File: src/rtl/if_network_pkg.sv
`default_nettype none
// ============================================================================
// Module   : if_network_pkg
// Purpose  : Shared defaults and sizing helpers for the IF spiking network.
// Revision : 1.0 - initial release
// ============================================================================
package if_network_pkg;

  localparam int c_def_thresh      = 15;
  localparam int c_def_reset       = 0;
  localparam int c_def_weight_size = 4;
  localparam int c_def_num_inputs  = 4;
  localparam int c_def_num_outputs = 4;
  localparam int c_def_weight_init = 1;
  localparam int c_def_leak        = 1;

  // Potential width: a sub-threshold value plus a full-weight input sum must fit.
  function automatic int pot_width(input int thresh, input int num_inputs,
                                   input int weight_size);
    return $clog2(thresh + num_inputs * ((1 << weight_size) - 1) + 1);
  endfunction

  function automatic int wt_index(input int i, input int j, input int num_outputs);
    return i * num_outputs + j;
  endfunction

endpackage
`default_nettype wire

File: src/rtl/if_neuron.sv
`default_nettype none
// ============================================================================
// Module   : if_neuron
// Purpose  : One integrate-and-fire neuron with registered spike output.
//            Optional leak when IF_NETWORK_LEAK_EN is defined.
// Revision : 1.0 - initial release
// ============================================================================
module if_neuron #(
  parameter int THRESH = 15,
  parameter int RESET  = 0,
  parameter int LEAK   = 1,
  parameter int PW     = 7
) (
  input  logic          clk,
  input  logic          rst,
  input  logic [PW-1:0] sum,
  output logic          spike
);

`ifdef IF_NETWORK_LEAK_EN
  localparam bit c_leak_en = 1'b1;
`else
  localparam bit c_leak_en = 1'b0;
`endif

  localparam logic [PW-1:0] c_thresh = PW'(THRESH);
  localparam logic [PW-1:0] c_reset  = PW'(RESET);
  localparam logic [PW-1:0] c_leak   = PW'(LEAK);
  // Lowest potential that can take a full LEAK step without dropping below RESET.
  localparam logic [PW:0]   c_floor  = (PW+1)'(RESET + LEAK);

  logic [PW-1:0] r_v;
  logic          r_spike;
  logic [PW-1:0] w_next;
  logic          w_fire;
  logic [PW-1:0] w_leak_v;

  assign w_next   = r_v + sum;
  assign w_fire   = (w_next >= c_thresh);
  assign w_leak_v = ({1'b0, r_v} >= c_floor) ? (r_v - c_leak) : c_reset;

  always_ff @(posedge clk or negedge rst) begin
    if (!rst) begin
      r_v     <= c_reset;
      r_spike <= 1'b0;
    end else if (w_fire) begin
      r_v     <= c_reset;
      r_spike <= 1'b1;
    end else begin
      r_spike <= 1'b0;
      if (c_leak_en && (sum == '0)) begin
        r_v <= w_leak_v;
      end else begin
        r_v <= w_next;
      end
    end
  end

  assign spike = r_spike;

endmodule
`default_nettype wire

File: src/rtl/snn_if_network.sv
`default_nettype none
// ============================================================================
// Module   : snn_if_network
// Purpose  : Fully connected single-layer IF spiking network with a writable
//            weight matrix. Define IF_NETWORK_LEAK_EN to enable neuron leak.
// Revision : 1.0 - initial release
// ============================================================================
module snn_if_network
  import if_network_pkg::*;
#(
  parameter int THRESH      = c_def_thresh,
  parameter int RESET       = c_def_reset,
  parameter int WEIGHT_SIZE = c_def_weight_size,
  parameter int NUM_INPUTS  = c_def_num_inputs,
  parameter int NUM_OUTPUTS = c_def_num_outputs,
  parameter int WEIGHT_INIT = c_def_weight_init,
  parameter int LEAK        = c_def_leak
) (
  input  logic                                       clk,
  input  logic                                       rst,
  input  logic [NUM_INPUTS-1:0]                      spike_in,
  input  logic                                       wt_we,
  input  logic [$clog2(NUM_INPUTS*NUM_OUTPUTS)-1:0]  wt_addr,
  input  logic [WEIGHT_SIZE-1:0]                     wt_data,
  output logic [NUM_OUTPUTS-1:0]                     spike_out
);

  localparam int c_nw = NUM_INPUTS * NUM_OUTPUTS;
  localparam int c_aw = $clog2(c_nw);
  localparam int c_pw = pot_width(THRESH, NUM_INPUTS, WEIGHT_SIZE);
  localparam logic [c_aw:0] c_nw_l = (c_aw+1)'(c_nw);

  logic [WEIGHT_SIZE-1:0] r_wt [c_nw];
  logic                   w_addr_ok;

  assign w_addr_ok = ({1'b0, wt_addr} < c_nw_l);

  // Integration in the write cycle sees the old weight: the write lands at the same edge.
  always_ff @(posedge clk or negedge rst) begin
    if (!rst) begin
      for (int k = 0; k < c_nw; k++) begin
        r_wt[k] <= WEIGHT_SIZE'(WEIGHT_INIT);
      end
    end else if (wt_we && w_addr_ok) begin
      r_wt[wt_addr] <= wt_data;
    end
  end

  for (genvar j = 0; j < NUM_OUTPUTS; j++) begin : g_neuron
    logic [c_pw-1:0] w_sum;

    always_comb begin
      w_sum = '0;
      for (int i = 0; i < NUM_INPUTS; i++) begin
        if (spike_in[i]) begin
          w_sum = w_sum + c_pw'(r_wt[c_aw'(wt_index(i, j, NUM_OUTPUTS))]);
        end
      end
    end

    if_neuron #(
      .THRESH (THRESH),
      .RESET  (RESET),
      .LEAK   (LEAK),
      .PW     (c_pw)
    ) u_neuron (
      .clk   (clk),
      .rst   (rst),
      .sum   (w_sum),
      .spike (spike_out[j])
    );
  end

endmodule
`default_nettype wire

File: config.mk
export PLATFORM = asap7
export DESIGN_NAME = snn_if_network
export DESIGN_NICKNAME = d
export VERILOG_FILES = /design/src/rtl/if_network_pkg.sv /design/src/rtl/if_neuron.sv /design/src/rtl/snn_if_network.sv
export SDC_FILE = /design/constraint.sdc
export NUM_CORES = 1
export LEC_CHECK = 0
export ABC_AREA = 1
export BUFFER_PORTS_ARGS = -buffer_cell BUFx2_ASAP7_75t_R
export CORE_ASPECT_RATIO = 0.9
export CORE_MARGIN = 1.5
export CORE_UTILIZATION = 61
export CORNER = WC
export CTS_CLUSTER_SIZE = 30
export DETAILED_ROUTE_END_ITERATION = 7
export MAX_ROUTING_LAYER = M5
export PLACE_DENSITY = 0.89
export SLEW_MARGIN = 10
export SYNTH_ARGS = -nofsm -noshare
export SYNTH_HDL_FRONTEND = slang
export SYNTH_HIERARCHICAL = 1
export SYNTH_MINIMUM_KEEP_SIZE = 0
export SYNTH_SLANG_ARGS = --single-unit
File: constraint.sdc
# times in ps, capacitances in fF
create_clock -name clk -period 930 [get_ports clk]
set_input_delay 186 -clock clk [delete_from_list [all_inputs] [get_ports clk]]
set_output_delay 186 -clock clk [all_outputs]
set_load 5 [all_outputs]
==> results.yml, run 1 <==
run_status:
  status: "completed"
pwr:
  share_seq_of_total_power: 0.320
  max-vdd-ir-drop_uv: 1320
  report.power.total_w: 0.000200
  power.switching_fraction: 0.424
  share_comb_of_total_power: 0.539
  power-per-cell-area_nw_per_um2: 2920
  p_int_w: 0.000115
  clkPwrFrac: 0.142
  leakagePower_nw: 590
  power.net_switching_w: 0.0000847
timing:
  timing_worst_slew_pin_value_ps: 183
  layout_worst_path_cycle_share: 0.806
  max-slew-margin-rel: 0.427
  setup_violation_total_in_the_final_timing_report: 0
  finalMaxSlewViolations: 0
  hold_viol_final: 0
  rsz0062_at_grt: "false"
  maxClockFrequency_mhz: 1330
  timing.hold.ws_ps: 106
  setup_total_negative_slack_ps: 0
  final_period_minus_worst_setup_slack_ps: 750
  fin_worst_skew_ps: 5.83
setup_path:
  crit_path_max_incr_delay_ps: 93
  critical_path_arrival_ps: 807
  rrSetupSlack_ps: 248
  rr_endpoint: "g_neuron[1].u_neuron/spike$_DFF_PN0_"
  critPathSlowestCell: "FAx1_ASAP7_75t_R"
  timing.reg2reg.worst_path_depth: 12
  crit_path_launch_type: "primary input"
  cp_max_fo: 25
  startpoint: "spike_in[0]"
  worst-endpoint-required_ps: 987
  worst_r2r_startpoint: "r_wt[56]$_DFFE_PN1P_"
  setup.worst_path.end_class: "flip-flop"
  worstPathCellList: "BUFx2, BUFx5, NAND3x1, FAx1, AO21x1, FAx1, MAJx2, MAJx2, OAI21x1, NAND2x1, OR2x2"
  path_class: "primary input to flip-flop"
route:
  avgViaCountPerCell: 6.22
  wl_per_cell_um: 1.49
  vias: 3915
  detail_route.wirelength_um: 939
  post-route-drc-count: 0
  firstDrtPassIters: 3
  drtAntennaViolNets: 0
  drt_first_iter_violations: 87
clocking:
  tritoncts_num_sinks: 52
  number_of_buffers_inserted_by_post_cts_setup_repair: 0
  cts_htree_levels: 2
  cts-root-to-sink-buffers: 2
  number_of_buffers_created_by_cts: 5
  cts.root.buffer_cell: "BUFx4_ASAP7_75t_R"
  cts.repair.resized: 0
  clk-insertion-delay-late_ps: 85
  cts_tree: "done"
  cts.clk_slew.worst_paths_ps: 42
  hold_buffers: 0
layout:
  area_growth_syn_to_layout_pct: 8.97
  final-instance-count-excl-fill: 629
  post_route_cells_drive_above_1_share: 0.220
  antenna_cells: 0
  layout.nets: 581
floorplanning:
  floorplan.die.width_um: 13.7
  die_area_sq_um: 173
  rows: 35
  core_region_area_sq_um: 101
  initial_core_util: 0.626
  io_pins: 19
  fp.dieH_um: 12.6
yosys:
  ys.warnings.count: 36
  synth_cell_type_count: 34
  ys_async_sr_fraction: 1.00
  synthDominantCellAreaShare: 0.313
  post_syn_instances: 480
  area_fraction_in_and_or_nand_and_nor_cells_after_synthesis: 0.264
  synth_seq_cells: 52
  post_synth.cell_area_avg_sq_um: 0.131
  netlist_top_cells_area: "DFFASRHQNx1_ASAP7_75t_R, NOR2x1_ASAP7_75t_R, OAI21x1_ASAP7_75t_R"
  yosys.area.top_type: "DFFASRHQNx1_ASAP7_75t_R"
  synth_adder_area_share: 0.0427
  ys.flop_type: "DFFASRHQNx1_ASAP7_75t_R"
  synth.cell_area_sq_um: 62.9
  largest_family_of_logic_cells_by_synthesized_area: "simple AND/OR/NAND/NOR gates"
  synth_seq_area_share: 0.313
  synth-xor-area-share: 0.105
  synth_compound_gate_area_share: 0.179
hold_path:
  hold-path-cell-count: 2
  worst_hold_path.endpoint: "r_wt[56]$_DFFE_PN1P_"
  worst_hold_path_type: "flip-flop to flip-flop"
  min-delay-start: "r_wt[56]$_DFFE_PN1P_"
place:
  buffer_ports.inserted: 16
  placed_cells_incl_taps: 621
  routability_cong: 0.548
  post-dp-hpwl_um: 775
global_routing:
  grt_first_pass_wirelength_um: 1650
  first_global_vias: 3782
  grt_start_max_net_pins: 30
  final_global_route_overflow_total: 0
  grt_use_total: 0.0901
run:
  max_cap_viol: 0
## metrics by stage
| step | area (sq um) | worst slack, ps | util |
|---|---|---|---|
| finish | 68.5 | 180 | 0.682 |
| floorplan | 65.8 | 175 | - |
| global route | 68.5 | 158 | 0.682 |
| global placement | 67.7 | 107 | 0.673 |
| CTS | 68.5 | 188 | 0.682 |
| detailed placement | 67.7 | 94.6 | 0.673 |
## registers in the layout (all words and copies together), names as in the netlist
name,flops
g_neuron.u_neuron/r_v,16
g_neuron.u_neuron/spike,4
r_wt,32
## power by group through the flow
stage                     registers (W)  clock network (W)  logic (W)
after floorplan               0.0000642                  0  0.0000988
after global routing          0.0000646          0.0000304   0.000114
after CTS                     0.0000640          0.0000289   0.000108
final                         0.0000639          0.0000283   0.000108
after detailed placement      0.0000652                  0   0.000108
after global placement        0.0000649                  0   0.000105
## synthesized netlist by cell type, drive strengths merged (14+ instances only)
master and number:
OA21 14, NAND3 14, BUF 14, NOR2 65, AND3 14, NOR3 16
INV 86, DFFASRHQN 52, NAND2 32, AO21 40, XNOR2 20, AOI21 19
XOR2 20, OAI21 31
## cell type report
class | instances | area, sq um
Clock buffer | 7 | 0.787
Tap cell | 70 | 2.04
Timing Repair Buffer | 19 | 1.44
Clock inverter | 1 | 0.0729
Sequential cell | 52 | 19.7
Fill cell | 490 | 32.0
Inverter | 86 | 4.20
Multi-Input combinational cell | 322 | 37.1
Tie cell | 72 | 3.15
## cells in the final DEF, fill, tap and decap left out, types with 5 or more instances in the layout
| cell type | instances |
|---|---|
| AND2x2_ASAP7_75t_R | 8 |
| AO21x1_ASAP7_75t_R | 37 |
| XNOR2x2_ASAP7_75t_R | 13 |
| NAND2x1_ASAP7_75t_R | 28 |
| OR3x1_ASAP7_75t_R | 6 |
| INVx2_ASAP7_75t_R | 18 |
| MAJx2_ASAP7_75t_R | 8 |
| NOR2x1_ASAP7_75t_R | 60 |
| OAI21x1_ASAP7_75t_R | 31 |
| DFFASRHQNx1_ASAP7_75t_R | 52 |
| XOR2x2_ASAP7_75t_R | 16 |
| NAND3x1_ASAP7_75t_R | 14 |
| TIEHIx1_ASAP7_75t_R | 52 |
| OA21x2_ASAP7_75t_R | 14 |
| AOI21x1_ASAP7_75t_R | 19 |
| NOR2x2_ASAP7_75t_R | 5 |
| XNOR2x1_ASAP7_75t_R | 7 |
| FAx1_ASAP7_75t_R | 8 |
| TIELOx1_ASAP7_75t_R | 20 |
| NOR3x1_ASAP7_75t_R | 16 |
| BUFx4_ASAP7_75t_R | 5 |
| AND3x1_ASAP7_75t_R | 13 |
| INVx1_ASAP7_75t_R | 66 |
| BUFx2_ASAP7_75t_R | 18 |
## cell families after synthesis
| logic type | after synthesis |
|---|---|
| simple gates | 159 |
| compound gates | 107 |
| buf+inv | 100 |
| flops | 52 |
| xor+xnor | 40 |
| fa+ha+maj | 16 |
| other cells | 6 |
## worst max-delay path: cells and delay by family
kind	cells	cell delay, ps
buf+inv	2	128
compound gates	2	79
fa+ha+maj	4	259
simple gates	3	143
## layer usage
layer / track usage / wire length, um / up-vias / part of all wire
M1: - / - / 1554 / -
M2: 0.156 / 341 / 2195 / 0.36
M3: 0.152 / 509 / 153 / 0.54
M4: 0.0139 / 75 / 13 / 0.080
M5: 0.0116 / 13 / 0 / 0.014
M6: - / 0 / 0 / 0
M7: - / 0 / - / 0
## how the worst max path moves through the flow
| stage | slack, ps | to |
|---|---|---|
| finish | 180 | g_neuron[3].u_neuron/spike$_DFF_PN0_ |
| global route | 158 | g_neuron[3].u_neuron/spike$_DFF_PN0_ |
| CTS | 188 | g_neuron[3].u_neuron/spike$_DFF_PN0_ |
| detailed placement | 95 | g_neuron[3].u_neuron/spike$_DFF_PN0_ |
| global placement | 107 | g_neuron[3].u_neuron/spike$_DFF_PN0_ |
| floorplan | 175 | g_neuron[1].u_neuron/spike$_DFF_PN0_ |
No activity file was read; power rests on OpenSTA's default activity.
==> inputs of run 2 (changes only) <==
==> constraint.sdc (replaced) <==
# times in ps, capacitances in fF
create_clock -name clk -period 713 [get_ports clk]
set_input_delay 142.6 -clock clk [delete_from_list [all_inputs] [get_ports clk]]
set_output_delay 142.6 -clock clk [all_outputs]
set_load 5 [all_outputs]
==> run 2 against run 1 <==
- total power is 34% higher
- global-route usage is 0.067 points higher
- worst setup slack worse by 140 ps
- sequential power is 30% higher
- sequential share of layout area is 1.1 points lower
- final cell count is 5.2% higher
- routed wire length is 1.4% higher
- largest power group unchanged
- flip-flop and latch count stayed put
- non-clock buffer count is 33 higher
- via count is 2.5% higher
- critical endpoint unchanged
==> results.yml, run 2 (synthesized netlist as in run 1, its figures left out) <==
clocking:
  cts.root.buffer_cell: "BUFx4_ASAP7_75t_R"
  cts.repair.resized: 0
  tritoncts_num_sinks: 52
  cts_htree_levels: 2
  clk-insertion-delay-late_ps: 86
  cts_tree: "done"
  number_of_buffers_inserted_by_post_cts_setup_repair: 0
  hold_buffers: 0
  number_of_buffers_created_by_cts: 5
  cts.clk_slew.worst_paths_ps: 49
  cts-root-to-sink-buffers: 2
hold_path:
  worst_hold_path_type: "primary input to asynchronous set/reset pin"
place:
  place_area_sq_um: 70.6
  detailedPlace.worstSlack_ps: -49.8
  buffer_ports.inserted: 16
  placed_cells_incl_taps: 654
  post-dp-hpwl_um: 789
  routability_cong: 0.546
global_routing:
  grt_start_max_net_pins: 31
  grt_first_pass_wirelength_um: 1660
  first_global_vias: 3845
  use_m3: 0.154
  m2_usage: 0.156
  globalRoute.busiestLayer: "M2"
  grt_use_total: 0.0907
  final_global_route_overflow_total: 0
  m4_usage: 0.0146
setup_path:
  cp_max_fo: 23
  worst-endpoint-required_ps: 774
  setup.worst_path.end_class: "flip-flop"
  path_class: "primary input to flip-flop"
  crit_path_launch_type: "primary input"
  critical_path_arrival_ps: 732
timing:
  setup_ws_ps: 41.6
  rsz0062_at_grt: "false"
  layout_worst_path_cycle_share: 0.942
  maxClockFrequency_mhz: 1490
  hold_viol_final: 0
  timing.hold.ws_ps: 73.1
  setup_violation_total_in_the_final_timing_report: 0
  max-slew-margin-rel: 0.454
  timing_worst_slew_pin_value_ps: 175
  fin_worst_skew_ps: 6.89
  final_period_minus_worst_setup_slack_ps: 671
  setup_total_negative_slack_ps: 0
  finalMaxSlewViolations: 0
layout:
  layout.cells.most_common_list: "INVx1_ASAP7_75t_R, NOR2x1_ASAP7_75t_R, DFFASRHQNx1_ASAP7_75t_R, TIEHIx1_ASAP7_75t_R, BUFx2_ASAP7_75t_R"
  area_growth_syn_to_layout_pct: 13.4
  antenna_cells: 0
  most_common_library_cell_in_the_layout_ignoring_fill_and_taps: "INVx1_ASAP7_75t_R"
  final-instance-count-excl-fill: 662
  largest_register_ffs: 32
  registers.top_by_ff_count: "r_wt"
  layout.nets: 614
  post_route_cells_drive_above_1_share: 0.264
  finish.instance_area_sq_um: 71.3
route:
  drt_first_iter_violations: 76
  post-route-drc-count: 0
  detail_route.wirelength_um: 952
  avgViaCountPerCell: 6.06
  vias: 4011
  firstDrtPassIters: 3
  drtAntennaViolNets: 0
  wl_per_cell_um: 1.44
pwr:
  share_comb_of_total_power: 0.557
  clkPwrFrac: 0.132
  leakagePower_nw: 643
  power.switching_fraction: 0.429
  max-vdd-ir-drop_uv: 1580
  power-per-cell-area_nw_per_um2: 3750
  p_int_w: 0.000152
  share_seq_of_total_power: 0.311
  power.net_switching_w: 0.000115
run:
  max_cap_viol: 0
floorplanning:
  io_pins: 19
  core_region_area_sq_um: 101
  floorplan.die.width_um: 13.7
  die_area_sq_um: 173
  initial_core_util: 0.626
  rows: 35
  fp.dieH_um: 12.6
run_status:
  status: "completed"
[run 2: cell type report]
class / count / area (sq um)
clock buffers: 5 / 0.510
clock inverters: 3 / 0.277
fillers: 497 / 29.2
inverters: 86 / 4.20
multi-input cells: 322 / 37.1
flip-flops and latches: 52 / 19.7
well taps: 70 / 2.04
tie cells: 72 / 3.15
repair buffers: 52 / 4.32
[run 2: path summary, 6_finish.rpt]
check	start	endpoint	slack (ps)	depth (start not counted)
hold reg to reg	r_wt[56]$_DFFE_PN1P_	r_wt[56]$_DFFE_PN1P_	106	2
max in group asynchronous	rst	r_wt[36]$_DFFE_PN1P_	455	2
setup reg to reg	r_wt[56]$_DFFE_PN1P_	g_neuron[1].u_neuron/spike$_DFF_PN0_	56	14
setup / recovery	spike_in[0]	g_neuron[3].u_neuron/spike$_DFF_PN0_	42	15
min in group clk	wt_data[2]	r_wt[46]$_DFFE_PN0P_	89	2
hold / removal	rst	g_neuron[3].u_neuron/r_v[1]$_DFF_PN0_	73	1
[run 2: power groups by stage]
stage / clock, W / sequential (W) / combinational (W)
finish: 0.0000354 / 0.0000831 / 0.000149
global route: 0.0000378 / 0.0000842 / 0.000157
global placement: 0 / 0.0000846 / 0.000146
floorplan: 0 / 0.0000837 / 0.000129
CTS: 0.0000355 / 0.0000832 / 0.000150
detailed placement: 0 / 0.0000849 / 0.000149
[run 2: through the flow]
step	utilization	power (W)
2_1_floorplan	-	0.000212
3_5_place_dp	0.702	0.000234
4_1_cts	0.710	0.000268
6_report	0.710	0.000268
5_1_grt	0.710	0.000279
3_3_place_gp	0.702	0.000230
[run 2: worst max-delay path, stage by stage]
cell                 delay (ps)
BUFx2_ASAP7_75t_R            40
BUFx5_ASAP7_75t_R            75
BUFx2_ASAP7_75t_R            58
AND3x1_ASAP7_75t_R           49
INVx1_ASAP7_75t_R            19
NAND2x1_ASAP7_75t_R          22
XNOR2x1_ASAP7_75t_R          34
AO21x2_ASAP7_75t_R           41
INVx2_ASAP7_75t_R            19
NAND2x1_ASAP7_75t_R          21
OAI21x1_ASAP7_75t_R          31
OAI21x1_ASAP7_75t_R          20
XOR2x2_ASAP7_75t_R           49
OAI21x1_ASAP7_75t_R          54
OR2x2_ASAP7_75t_R            51
[run 2: layer usage]
layer | wire length (um) | share of wire
M3 | 507 | 0.53
M7 | 0 | 0
M6 | 0 | 0
M4 | 81 | 0.085
M5 | 16 | 0.017
M2 | 347 | 0.36
